[src/rtl/regfile_wb_scoreboard.sv]
// ============================================================================
// regfile_wb_scoreboard: busy-bit scoreboard plus ALU/LSU writeback arbiter.
// Revision: 1.0
// ============================================================================
`default_nettype none

module regfile_wb_scoreboard #(
  parameter int NREGS        = 32,
  parameter int XLEN         = 32,
  parameter int STARVE_LIMIT = 4
) (
  input  logic             clk,
  input  logic             rst,
  input  logic             issue_valid,
  input  logic [4:0]       issue_rs1,
  input  logic [4:0]       issue_rs2,
  input  logic             issue_use_rs1,
  input  logic             issue_use_rs2,
  input  logic [4:0]       issue_rd,
  input  logic             issue_wen,
  output logic             issue_ready,
  input  logic             alu_wb_valid,
  input  logic [4:0]       alu_wb_rd,
  input  logic [XLEN-1:0]  alu_wb_data,
  output logic             alu_wb_ready,
  input  logic             lsu_wb_valid,
  input  logic [4:0]       lsu_wb_rd,
  input  logic [XLEN-1:0]  lsu_wb_data,
  output logic             lsu_wb_ready,
  output logic             rf_w_enb,
  output logic [4:0]       rf_rd,
  output logic [XLEN-1:0]  rf_w_data,
  output logic [NREGS-1:0] busy_vec,
  output logic [31:0]      stall_cnt
);

  localparam logic [3:0] C_STARVE_MAX = 4'(STARVE_LIMIT);

  typedef enum logic {ALU_PRI = 1'b0, LSU_PRI = 1'b1} arb_state_t;

  arb_state_t       state_q, state_d;
  logic [3:0]       starve_q, starve_d;
  logic [NREGS-1:0] busy_q, busy_d;
  logic [31:0]      stall_q, stall_d;
  logic             w_enb_q;
  logic [4:0]       w_rd_q;
  logic [XLEN-1:0]  w_data_q;

  logic            fire;
  logic            alu_acc;
  logic            lsu_acc;
  logic [4:0]      wb_rd;
  logic [XLEN-1:0] wb_data;

  assign issue_ready = !((issue_use_rs1 && busy_q[issue_rs1]) ||
                         (issue_use_rs2 && busy_q[issue_rs2]) ||
                         (issue_wen     && busy_q[issue_rd]));
  assign fire = issue_valid && issue_ready;

  // The arbiter FSM only ever grants one source, so the accepts are exclusive.
  always_comb begin
    state_d      = state_q;
    starve_d     = starve_q;
    alu_wb_ready = 1'b1;
    lsu_wb_ready = !alu_wb_valid;
    if (state_q == ALU_PRI) begin
      if (alu_wb_valid && lsu_wb_valid) begin
        starve_d = starve_q + 4'd1;
        if (starve_d >= C_STARVE_MAX) begin
          state_d = LSU_PRI;
        end
      end else begin
        starve_d = 4'd0;
      end
    end else begin
      lsu_wb_ready = 1'b1;
      alu_wb_ready = !lsu_wb_valid;
      state_d      = ALU_PRI;
      starve_d     = 4'd0;
    end
  end

  assign alu_acc = alu_wb_valid && alu_wb_ready;
  assign lsu_acc = lsu_wb_valid && lsu_wb_ready;
  assign wb_rd   = lsu_acc ? lsu_wb_rd   : alu_wb_rd;
  assign wb_data = lsu_acc ? lsu_wb_data : alu_wb_data;

  // Clear on commit is applied first so a (hazard-impossible) concurrent set wins.
  always_comb begin
    busy_d = busy_q;
    if (w_enb_q) begin
      busy_d[w_rd_q] = 1'b0;
    end
    if (fire && issue_wen && (issue_rd != 5'd0)) begin
      busy_d[issue_rd] = 1'b1;
    end
    busy_d[0] = 1'b0;
  end

  always_comb begin
    stall_d = stall_q;
    if (issue_valid && !issue_ready && (stall_q != 32'hFFFF_FFFF)) begin
      stall_d = stall_q + 32'd1;
    end
  end

  always_ff @(posedge clk or posedge rst) begin
    if (rst) begin
      state_q  <= ALU_PRI;
      starve_q <= 4'd0;
      busy_q   <= '0;
      stall_q  <= 32'd0;
      w_enb_q  <= 1'b0;
      w_rd_q   <= 5'd0;
      w_data_q <= '0;
    end else begin
      state_q  <= state_d;
      starve_q <= starve_d;
      busy_q   <= busy_d;
      stall_q  <= stall_d;
      if (alu_acc || lsu_acc) begin
        w_enb_q  <= (wb_rd != 5'd0);
        w_rd_q   <= wb_rd;
        w_data_q <= wb_data;
      end else begin
        w_enb_q  <= 1'b0;
      end
    end
  end

  assign rf_w_enb  = w_enb_q;
  assign rf_rd     = w_rd_q;
  assign rf_w_data = w_data_q;
  assign busy_vec  = busy_q;
  assign stall_cnt = stall_q;

endmodule

`default_nettype wire

[config.mk]
export PLATFORM = asap7
export DESIGN_NAME = regfile_wb_scoreboard
export DESIGN_NICKNAME = d
export VERILOG_FILES = /design/src/rtl/regfile_wb_scoreboard.sv
export SDC_FILE = /design/constraint.sdc
export NUM_CORES = 1
export LEC_CHECK = 0
export BUFFER_PORTS_ARGS = -buffer_cell BUFx2_ASAP7_75t_R
export CELL_PAD_IN_SITES_DETAIL_PLACEMENT = 0
export CELL_PAD_IN_SITES_GLOBAL_PLACEMENT = 1
export CORE_ASPECT_RATIO = 0.7
export CORE_MARGIN = 3
export CORE_UTILIZATION = 38
export CORNER = WC
export DETAILED_ROUTE_END_ITERATION = 10
export PLACE_DENSITY_LB_ADDON = 0.1
export SLEW_MARGIN = 30
export SYNTH_ARGS = -nofsm -noshare
export SYNTH_HDL_FRONTEND = slang
export SYNTH_SLANG_ARGS = --single-unit
export TNS_END_PERCENT = 100
[constraint.sdc]
# times in ps, capacitances in fF
create_clock -name clk -period 600 [get_ports clk]
set_input_delay 60 -clock clk [delete_from_list [all_inputs] [get_ports clk]]
set_output_delay 60 -clock clk [all_outputs]
set_load 0.5 [all_outputs]
* Word-level counts from Yosys, hierarchy flattened
Cells that the tools add are included.
Cells by class: $add $sub $neg 2, $mul 0, divide/modulo/power cells 0, magnitude comparators 7, eq/ne operators 1, shift operators 0, mux-type cells 22, bitwise gates (word level) 3, reductions and logical operators 21
Operators with widths (count):
- $mux W32 | 3
- $add A32 B1 Y32 const B | 1
- $and A32 B32 Y32 | 1
- $ne A32 B32 Y1 const B | 1
- $not A32 Y32 | 1
- $or A32 B32 Y32 | 1
- $lt A5 B6 Y1 const B | 4
- $bmux W1 S5 | 3
- $logic_and A1 B1 Y1 | 13
- $mux W1 | 11
- $demux W1 S5 | 2
- $ge A5 B1 Y1 const B | 2
- $reduce_bool A5 Y1 | 2
- $mux W4 | 2
- $mux W5 | 1
- $add A4 B1 Y4 const B | 1
- $ge A4 B3 Y1 const B | 1
- $logic_not A1 Y1 | 3
- $logic_or A1 B1 Y1 | 3
Storage, ports and cells: register bits after elaboration 106, latch bits 0, RAM bits 0, bits in read-only memories 0, input bits 97, output and inout bits 105, word-level logic and storage cells 63, memories 0

* Longest topological paths before layout
Gate-level depths: netlist (run 1).
word-level depth 10, depth in mapped cells 11

* Least setup slack after synthesis (run 1)
Ideal clock, no wire load.
kind reg2reg, start register stall_q[0] (netlist: stall_cnt[0]), end register stall_q[3] (netlist: stall_cnt[3]), data arrival time 610.7 ps, required time 562.8 ps, slack -47.9 ps, stages on the path, launching flop included 10, buffers on the path 1, path through DFFASRHQNx1 > OR4x1 > OR2x2 > OR3x1 > OR4x1 > OR5x1 > OAI21x1 > BUFx3 > OR5x1 > XNOR2x1
On the way: cells in the longest elaborated chain, start to end 2
Ends and longest elaborated chain:
- start: declaration | line 44 | logic [31:0] stall_q, stall_d;
- start signal: assignment | line 120 | stall_q <= stall_d;
- parallel branches: the longest is 2 deep, another holds $add A32 B1 Y32
Parallel ways; which one is timed is not known. A chain may end at the register's enable or synchronous reset.

* Worst setup path after layout (run 1)
start register busy_q[25] (netlist: busy_vec[25]), end output issue_ready
On the way: cells in the longest elaborated chain, start to end 6
Ends and longest elaborated chain:
- start: declaration | line 43 | logic [NREGS-1:0] busy_q, busy_d;
- start signal: assignment | line 119 | busy_q <= busy_d;
- $bmux W1 S5, on equally long branches | line 55, 56
- $mux W1, on equally long branches | line 55, 56
- $logic_and A1 B1 Y1, on equally long branches | line 55, 56
- $logic_or A1 B1 Y1 | line 55 | assign issue_ready = !((issue_use_rs1 && busy_q[issue_rs1]) ||
- $logic_or A1 B1 Y1 * | line 56 | (issue_use_rs2 && busy_q[issue_rs2]) ||
- $logic_not A1 Y1 * | line 55
- end: declaration | line 21 | output logic issue_ready,
Mark *: on every way between the ends. The rest lies on a longest branch, timed or not. The select of a mux whose other input is x is not followed.

==> summary.txt, run 1 <==
GRT
  • Global-route M2 utilization: 16.72%
  • Gr ovfl total: 0
  • Largest net degree at the start of global routing: 69
  • M4 usage: 5.001%
  • Vias in the first global route: 7813
  • Gr usage total: 7.447%
  • First-pass GRT wire length: 4619 microns
  • M3 Use GR: 11.97%
  • Gr busiest metal: M2

Hold path
  • Worst min-delay path class: input port to register
  • Hold Crit Depth: 3

Drt
  • Drt first pass iters: 4
  • Post-DRT Antenna Nets: 0
  • Initial DRC count: 240
  • Residual DRC: 0
  • Via count: 8866
  • Routed len/inst: 2.478 microns
  • Detailed Route WL: 3172 microns
  • Vias per inst: 6.927

Logic synthesis
  • Synth cell types: 32
  • Simple-gate area share of the yosys netlist: 19.45%
  • Mapped Cells: 769
  • Mapped Area: 99.47 sq um
  • Compound-Gate Fraction of Synth Area: 25.05%
  • Mean post-synth cell area: 0.1293 sq um
  • Xor/xnor share of the synthesized area: 5.438%
  • Ys async rst share: 100.0%
  • Area contributors post-synth: DFFASRHQNx1 (40%), AO21x1 (12%), INVx1 (5.4%), XNOR2x1 (5.3%), AND2x2 (5.2%)
  • Leading area contributor after synthesis: DFFASRHQNx1
  • Largest family of logic cells by synthesized area: compound AO/OA/AOI/OAI gates
  • Post-synthesis adder-cell area fraction: 0%
  • Flops & latches, synth: 106
  • Yosys warnings: 1
  • Count leader, synth: AO21x1
  • Synth cell count leaders: AO21x1 (133), INVx1 (123), DFFASRHQNx1 (106)
  • Share of the synthesized area in the top cell type: 40.40%
  • Ys flop type: DFFASRHQNx1
  • Post-synthesis sequential area ratio: 40.40%

CTS
  • Clock buffer count from CTS: 9
  • CTS tree: done
  • # H-tree levels: 3
  • Max clock buf depth: 2
  • Clock slew at reported path FFs: 57 ps
  • Root buf cell: BUFx4
  • Worst skew pair latency: 107 ps
  • TritonCTS Sinks: 106

STA
  • Final min period: 624.2 ps
  • Clk_skew: 13.48 ps
  • Slew @ Worst Pin: 203.8 ps
  • Max transition margin: 36.31%
  • Period utilization: 104.0%
  • Final hold slack: 10.51 ps
  • F_max: 1602 MHz
  • Fin. Hold Viols: 0
  • Setup violations, final: 49
  • Pins over their slew limit: 0
  • Final worst slack: -24.23 ps
  • RSZ-0062 raised after global routing: yes

Run
  • Max-Cap Viols: 0

Placement
  • Post-DP HPWL: 2429 microns
  • Post-DP Area: 121.3 sq um
  • Final RePlAce weighted congestion: 0.5681
  • Place WS: 4.822 ps
  • Placed insts: 1162
  • I/O Buffers: 200

Floorplan
  • Height of the chip: 19.54 microns
  • I/O pins: 202
  • Starting Density: 39.00%
  • Cell Rows: 49
  • Die area: 495.0 sq um
  • Die X: 25.34 microns
  • Core Area: 255.0 sq um

Power
  • Pwr per Cell Area: 3092 mW/mm^2
  • Comb power frac: 40.1%
  • Design Power: 0.4074 mW
  • Clock power frac: 22.0%
  • Sw frac: 37.88%
  • Pint: 0.2517 mW
  • Register share of total power: 37.9%
  • Leakage power: 1419 nW
  • Peak supply drop: 1290 uV
  • NetSw: 0.1543 mW

Layout
  • Share of post-route cells with drive strength above 1: 39.34%
  • P&R area growth vs syn: 32.48%
  • Final cell count without fillers: 1280
  • Number of fillers in the final layout: 1458
  • Final Cell Area: 131.8 sq um
  • Area of the multi-input gates: 49.79 sq um
  • N_diodes: 0
  • Register area: 40.18 sq um
  • Net total in the final layout: 1274

Worst setup path
  • Largest stage delay, worst path: 122 ps
  • Worst Reg-to-Reg Cells: 11
  • Reg-to-reg setup timing slack: -19 ps
  • Crit-path max FO: 3
  • CP max stage cell: DFFASRHQNx1
  • WP data required: 540 ps
  • WS Path Type: register to primary output
  • CP startpoint: busy_vec[25]$_DFF_PP0_
  • CP Capture Type: primary output
  • Critical path depth: 9
  • Crit start category: register
  • Worst path most repeated cell: OR3x1
  • Worst Path Arrival: 564 ps
  • Cell family with most CP delay: simple AND/OR/NAND/NOR gates
  • Critical path buffers and inverters: 3
  • Critical Path End: issue_ready
  • Worst r2r src: busy_vec[25]$_DFF_PP0_
  • Worst-path cell chain: BUFx3 -> NAND2x1 -> OA211x2 -> OR3x1 -> AND3x1 -> OR3x1 -> AOI211x1 -> BUFx10 -> BUFx6f
  • Reg2reg end: busy_vec[1]$_DFF_PP0_

Outcome
  • Failing checks: negative setup slack
  • Status: complete, but fails checks
## worst reg2reg max path, stage delays in order, from the launching register on
cell         delay, ps
DFFASRHQNx1        122
BUFx3               44
NAND2x1             13
OA211x2             54
OR3x1               46
AND3x1              26
OR3x1               44
AOI211x1            40
BUFx2               41
BUFx3               36
AND4x2              81
AO21x1              42
## metrics by stage
stage	utilization, %	TNS (ps)
finish	51.67	-459.8
global route	51.67	-1123
CTS	50.27	-114.4
detailed placement	47.56	0
global placement	47.56	0
floorplan	-	-1220
## worst min-delay path by stage
stage / startpoint / to / slack [ps]
after floorplan: alu_wb_rd[0] / rf_rd[0]$_DFFE_PP0P_ / 71
after global placement: stall_cnt[31]$_DFFE_PP0P_ / stall_cnt[31]$_DFFE_PP0P_ / 90
after detailed placement: stall_cnt[31]$_DFFE_PP0P_ / stall_cnt[31]$_DFFE_PP0P_ / 91
after CTS: alu_wb_data[24] / rf_w_data[24]$_DFFE_PP0P_ / 0.1
after global routing: alu_wb_rd[0] / rf_rd[0]$_DFFE_PP0P_ / 0.07
final: lsu_wb_rd[3] / rf_rd[3]$_DFFE_PP0P_ / 11
## metal layers
layer / wire [microns] / part of all wire, %
M3: 1264 / 40
M7: 0 / 0
M5: 225 / 7.1
M4: 486 / 15
M2: 1195 / 38
M6: 0 / 0
## logic make-up after synthesis
| family | Yosys count |
|---|---|
| flops | 106 |
| buf+inv | 175 |
| simple gates | 210 |
| other cells | 2 |
| xor+xnor | 31 |
| compound gates | 245 |
## power groups by stage
stage / Clock (mW) / Combinational, mW / Sequential [mW]
after floorplan: 0 / 0.0932 / 0.158
after global routing: 0.0972 / 0.174 / 0.156
after CTS: 0.0918 / 0.158 / 0.154
after detailed placement: 0 / 0.146 / 0.160
after global placement: 0 / 0.146 / 0.160
final: 0.0897 / 0.163 / 0.154
## sequential cells by signal, indices dropped and copies added, names as in the netlist
register,cells
state_q,1
rf_rd,5
rf_w_data,32
rf_w_enb,1
starve_q,4
stall_cnt,32
busy_vec,31
## final cells by class
cell class	count	share of cell area, %
Sequential cell	106	30.49
Inverter	123	4.160
Tie cell	107	3.552
Clock buffer	9	0.6971
Multi-Input combinational cell	486	37.78
Tap cell	98	2.169
Clock inverter	7	0.6860
Timing Repair Buffer	344	20.46
## layout by cell type (no fill, tap or decap), types with 13 or more instances in the layout
cell type	netlist	final
AND2x2	59	59
AND3x1	30	29
AO21x1	133	133
AO32x1	43	43
AOI21x1	31	31
BUFx2	40	319
BUFx6f	3	13
DFFASRHQNx1	106	106
INVx1	123	119
NAND2x1	23	23
NOR2x1	23	23
OA211x2	18	18
OR3x1	23	23
OR4x1	20	20
OR5x1	16	16
TIEHIx1	1	106
XNOR2x1	30	30
## what timing repair did
| action | in CTS | in global routing |
|---|---|---|
| hold endpoints to repair | 55 | 28 |
| hold buffers | 49 | 26 |
| setup buffers | 16 | 6 |
| pin swaps | 6 | 7 |
| gates cloned | 1 | 0 |
| endpoints found under the setup margin | 9 | 45 |
| resized for setup | 9 | 5 |
Note: power is estimated with default switching activity, not from simulation.
==> run 2: changes to the inputs <==
--- a/config.mk
+++ b/config.mk
@@ -14,4 +14,5 @@
 export CORNER = WC
 export DETAILED_ROUTE_END_ITERATION = 10
+export GPL_ROUTABILITY_DRIVEN = 1
 export PLACE_DENSITY_LB_ADDON = 0.1
 export SLEW_MARGIN = 30
==> constraint.sdc (replaced) <==
# times in ps, capacitances in fF
create_clock -name clk -period 600 [get_ports clk]
set_input_delay 60 -clock clk [delete_from_list [all_inputs] [get_ports clk]]
set_output_delay 60 -clock clk [all_outputs]
set_load 2 [all_outputs]
==> run 2 against run 1 <==
Against the previous run: the flow still finishes with violations (negative setup slack); hold slack lost 0.51 ps; clock power is essentially flat; clock-buffer cell count is the same; global-route usage unchanged; via count increased by 0.19%; largest cell class unchanged; largest power group unchanged.
==> summary.txt, run 2 (synthesis results as in run 1) <==
Outcome
  • Status: complete, but fails checks
  • Failing checks: negative setup slack

Layout
  • Commonest cells after routing, fill and taps aside: BUFx2 (319), AO21x1 (133), INVx1 (119)
  • Final core occ: 51.67%
  • Share of post-route cells with drive strength above 1: 39.34%
  • Number of fillers in the final layout: 1460
  • N_diodes: 0
  • Most common cell after layout, fill and taps aside: BUFx2
  • Net total in the final layout: 1274
  • P&R area growth vs syn: 32.48%
  • Final cell count without fillers: 1280

Drt
  • Via count: 8883
  • Routed len/inst: 2.476 microns
  • Residual DRC: 0
  • Post-DRT Antenna Nets: 0
  • Initial DRC count: 210
  • Drt first pass iters: 4
  • Detailed Route WL: 3169 microns
  • Vias per inst: 6.940

Worst setup path
  • Worst Path Arrival: 565 ps
  • WP data required: 540 ps
  • Crit start category: register
  • WS Path Type: register to primary output
  • Reg-to-reg setup timing slack: -18 ps
  • Reg2reg end: busy_vec[1]$_DFF_PP0_
  • Worst r2r src: busy_vec[25]$_DFF_PP0_
  • Critical Path End: issue_ready
  • CP Capture Type: primary output
  • CP startpoint: busy_vec[25]$_DFF_PP0_
  • Crit-path max FO: 3
  • Worst Reg-to-Reg Cells: 11

STA
  • Period utilization: 104.1%
  • Final worst slack: -24.65 ps
  • Final min period: 624.7 ps
  • Clk_skew: 13.69 ps
  • Slew @ Worst Pin: 202.5 ps
  • F_max: 1601 MHz
  • Setup violations, final: 42
  • Pins over their slew limit: 0
  • Fin. Hold Viols: 0
  • Max transition margin: 36.71%
  • RSZ-0062 raised after global routing: yes

Power
  • Leakage power: 1419 nW
  • Pwr per Cell Area: 3178 mW/mm^2
  • Design Power: 0.4187 mW
  • Peak supply drop: 1297 uV

GRT
  • Gr ovfl total: 0
  • Vias in the first global route: 7810
  • Largest net degree at the start of global routing: 69
  • Gr usage total: 7.447%
  • First-pass GRT wire length: 4620 microns

CTS
  • Worst skew pair latency: 107 ps
  • Clock buffer count from CTS: 9
  • Root buf cell: BUFx4
  • TritonCTS Sinks: 106
  • Clock slew at reported path FFs: 58 ps
  • Max clock buf depth: 2
  • CTS tree: done
  • # H-tree levels: 3

Placement
  • Final RePlAce weighted congestion: 0.5681
  • Post-DP HPWL: 2429 microns
  • Placed insts: 1162
  • I/O Buffers: 200

Run
  • Max-Cap Viols: 0

Floorplan
  • I/O pins: 202
  • Height of the chip: 19.54 microns
  • Starting Density: 39.00%
  • Cell Rows: 49
  • Die area: 495.0 sq um
  • Die X: 25.34 microns
  • Core Area: 255.0 sq um

Hold path
  • Worst min-delay path class: input port to register
run 2: cell counts in the layout (fill, tap and decap cells not counted):
No cell type changed its count.
run 2: critical path, stage by stage (launching register included):
cell,delay [ps]
DFFASRHQNx1,123
BUFx3,43
NAND2x1,12
OA211x2,54
OR3x1,46
AND3x1,26
OR3x1,44
AOI211x1,39
BUFx10,45
BUFx6f,24
run 2: cell type report:
cell class | instances | area (sq um) | share of cell area (%)
Clock buffer | 9 | 0.9185 | 0.6971
Clock inverter | 7 | 0.9040 | 0.6860
Inverter | 123 | 5.482 | 4.160
Multi-Input combinational cell | 486 | 49.79 | 37.78
Sequential cell | 106 | 40.18 | 30.49
Tap cell | 98 | 2.858 | 2.169
Tie cell | 107 | 4.680 | 3.552
Timing Repair Buffer | 344 | 26.96 | 20.46
run 2: power by group:
part	leakage [nW]	switching (mW)	internal, mW
clock network	27.6	0.0620	0.0278
registers	223	0.0158	0.138
logic	1170	0.0876	0.0859
run 2: worst min-delay path by stage:
stage | start | to | slack [ps] | cells past startpoint
6_report | lsu_wb_rd[3] | rf_rd[3]$_DFFE_PP0P_ | 10 | 3
3_5_place_dp | stall_cnt[31]$_DFFE_PP0P_ | stall_cnt[31]$_DFFE_PP0P_ | 91 | 1
5_1_grt | alu_wb_rd[0] | rf_rd[0]$_DFFE_PP0P_ | 0.07 | 3
2_1_floorplan | alu_wb_rd[0] | rf_rd[0]$_DFFE_PP0P_ | 71 | 1
4_1_cts | alu_wb_data[24] | rf_w_data[24]$_DFFE_PP0P_ | 0.1 | 3
3_3_place_gp | stall_cnt[31]$_DFFE_PP0P_ | stall_cnt[31]$_DFFE_PP0P_ | 90 | 1
run 2: through the flow:
step / worst slack [ps] / area (sq um) / setup TNS [ps] / hold slack, ps
floorplan: -44.71 / 104.1 / -1249 / 70.59
global route: -47.05 / 131.8 / -1124 / 0.06938
CTS: -25.42 / 128.2 / -116.5 / 0.09760
global placement: 4.288 / 121.3 / 0 / 90.31
detailed placement: 4.822 / 121.3 / 0 / 90.52
finish: -24.65 / 131.8 / -360.9 / 9.996
run 2: timing repair:
item                                   in CTS  in global routing
cloned                                      1                  0
pin swaps                                   6                  7
gates resized for setup                     9                  5
setup buffers                              16                  6
hold buffers                               49                 26
endpoints found under the hold margin      55                 28
setup endpoints to repair                   9                 45
run 2: metal layers:
metal	routed length [microns]	share of wire (%)	vias up	track usage (%)
M1	-	-	3325	-
M2	1192	38	4770	16.81
M3	1260	40	654	11.97
M4	489	15	134	4.900
M5	226	7.1	0	3.369
M6	0	0	0	0
M7	0	0	-	0
==> run 3: changes to the inputs <==
Settings changed: REMOVE_ABC_BUFFERS set to 1.
==> run 3 against run 2 <==
Against the previous run: the flow still finishes with violations (negative setup slack); core utilization increased by 0.22 points; non-clock buffer count decreased by 6; wire length increased by 6.6%; sequential cell count unchanged; clock skew decreased by 5.4 ps; power increased by 3.2%.
==> summary.txt, run 3 (synthesis results as in run 1) <==
Drt
  • Drt first pass iters: 4
  • Post-DRT Antenna Nets: 0
  • Residual DRC: 0
  • Via count: 9121
  • WL M2: 1299 microns
  • Detailed Route WL: 3378 microns
  • Initial DRC count: 271
  • Routed len/inst: 2.651 microns
  • Vias per inst: 7.159
  • Wire length on M4: 464 microns
  • DR WL M3: 1329 microns

STA
  • RSZ-0062 raised after global routing: yes
  • F_max: 1603 MHz
  • Final min period: 623.8 ps
  • Slew @ Worst Pin: 211.6 ps
  • Max transition margin: 33.88%
  • Period utilization: 104.0%
  • Setup violations, final: 56
  • Pins over their slew limit: 0
  • Setup TNS Final: -741.7 ps
  • Clk_skew: 8.287 ps
  • Final hold slack: 6.473 ps
  • Final worst slack: -23.75 ps
  • Fin. Hold Viols: 0

Layout
  • Share of post-route cells with drive strength above 1: 39.03%
  • N_diodes: 0
  • Final cell count without fillers: 1274
  • Commonest cells after routing, fill and taps aside: BUFx2 (303), AO21x1 (133), INVx1 (119)
  • Most common cell after layout, fill and taps aside: BUFx2
  • Net total in the final layout: 1268
  • Final Cell Area: 132.3 sq um
  • Number of fillers in the final layout: 1451
  • Final core occ: 51.89%
  • P&R area growth vs syn: 33.05%

Worst setup path
  • Worst path most repeated cell: BUFx12f
  • Critical path buffers and inverters: 4
  • CP max stage cell: DFFASRHQNx1
  • CP Capture Type: primary output
  • Crit-path max FO: 3
  • WP data required: 540 ps
  • Crit start category: register
  • Worst Path Arrival: 564 ps
  • Cell family with most CP delay: buffers and inverters
  • Largest stage delay, worst path: 118 ps
  • WS Path Type: register to primary output
  • Worst-path cell chain: BUFx3 -> NOR2x1 -> AO21x1 -> AND4x1 -> OR5x1 -> OA21x2 -> AOI211x1 -> BUFx6f -> BUFx12f -> BUFx12f

Floorplan
  • Core Area: 255.0 sq um
  • Die X: 25.34 microns
  • I/O pins: 202
  • Cell Rows: 49
  • Starting Density: 39.00%
  • Die area: 495.0 sq um
  • Height of the chip: 19.54 microns

Placement
  • Placed insts: 1163
  • Post-DP Area: 121.3 sq um
  • Final RePlAce weighted congestion: 0.5880
  • Post-DP HPWL: 2550 microns
  • I/O Buffers: 200
  • Place WS: -4.478 ps

CTS
  • # H-tree levels: 3
  • Clock slew at reported path FFs: 49 ps
  • TritonCTS Sinks: 106
  • Root buf cell: BUFx4
  • Worst skew pair latency: 102 ps
  • Clock buffer count from CTS: 9
  • CTS tree: done
  • Max clock buf depth: 2

Power
  • Design Power: 0.4323 mW
  • Peak supply drop: 1157 uV
  • Pwr per Cell Area: 3266 mW/mm^2
  • Leakage power: 1447 nW

GRT
  • Vias in the first global route: 7982
  • First-pass GRT wire length: 4845 microns
  • Gr ovfl total: 0
  • Gr usage total: 7.886%
  • Largest net degree at the start of global routing: 79

Outcome
  • Failing checks: negative setup slack
  • Status: complete, but fails checks

Run
  • Max-Cap Viols: 0

Hold path
  • Worst min-delay path class: input port to register
==> run 3: cell count changes in the layout (fill, tap and decap cells not counted), sizes merged <==
cell  delta
BUF      -3
INV      -3
==> run 3: timing repair <==
action                                  4_1_cts  5_1_grt
hold buffers                                 38       13
pin swaps                                    16       36
endpoints found under the hold margin        61       23
cloned                                        4        2
setup buffers                                28        6
endpoints found under the setup margin       33       64
gates resized for setup                      19       11
==> run 3: area by class of cell <==
type,count,area [sq um],share of cell area [%]
Clock buffer,12,1.473,1.113
Clock inverter,4,0.5978,0.4517
Inverter,123,5.468,4.131
Multi-Input combinational cell,486,49.79,37.62
Sequential cell,106,40.18,30.36
Tap cell,98,2.858,2.159
Tie cell,107,4.680,3.536
Timing Repair Buffer,338,27.29,20.62
==> run 3: worst paths after layout <==
kind	start	end	slack, ps	cells after the start
setup / recovery	busy_vec[25]$_DFF_PP0_	issue_ready	-24	10
hold / removal	alu_wb_data[25]	rf_w_data[25]$_DFFE_PP0P_	6	3
setup reg to reg	busy_vec[15]$_DFF_PP0_	stall_cnt[3]$_DFFE_PP0P_	-20	12
hold reg to reg	stall_cnt[31]$_DFFE_PP0P_	stall_cnt[31]$_DFFE_PP0P_	92	1
max in group asynchronous	rst	busy_vec[30]$_DFF_PP0_	457	6
min in group asynchronous	rst	stall_cnt[1]$_DFFE_PP0P_	13	4
==> run 3: where the power goes <==
part	switching (mW)	total, mW	internal (mW)
combinational	0.0911	0.181	0.0891
clock	0.0592	0.0981	0.0389
sequential	0.0143	0.153	0.138
==> run 3: worst reg2reg max path: stages, from the launching register on <==
cell	delay [ps]
DFFASRHQNx1	131
BUFx3	47
AND2x2	30
AO21x1	35
AOI221x1	20
AO32x1	38
OA21x2	33
AOI211x1	30
BUFx6f	38
BUFx12f	28
BUFx2	51
OR5x1	93
XNOR2x1	21
==> run 3: layer usage <==
| metal | share of wire (%) | track usage (%) |
|---|---|---|
| M2 | 38 | 18.51 |
| M3 | 39 | 12.76 |
| M4 | 14 | 3.855 |
| M5 | 8.4 | 4.039 |
| M6 | 0 | 0 |
| M7 | 0 | 0 |
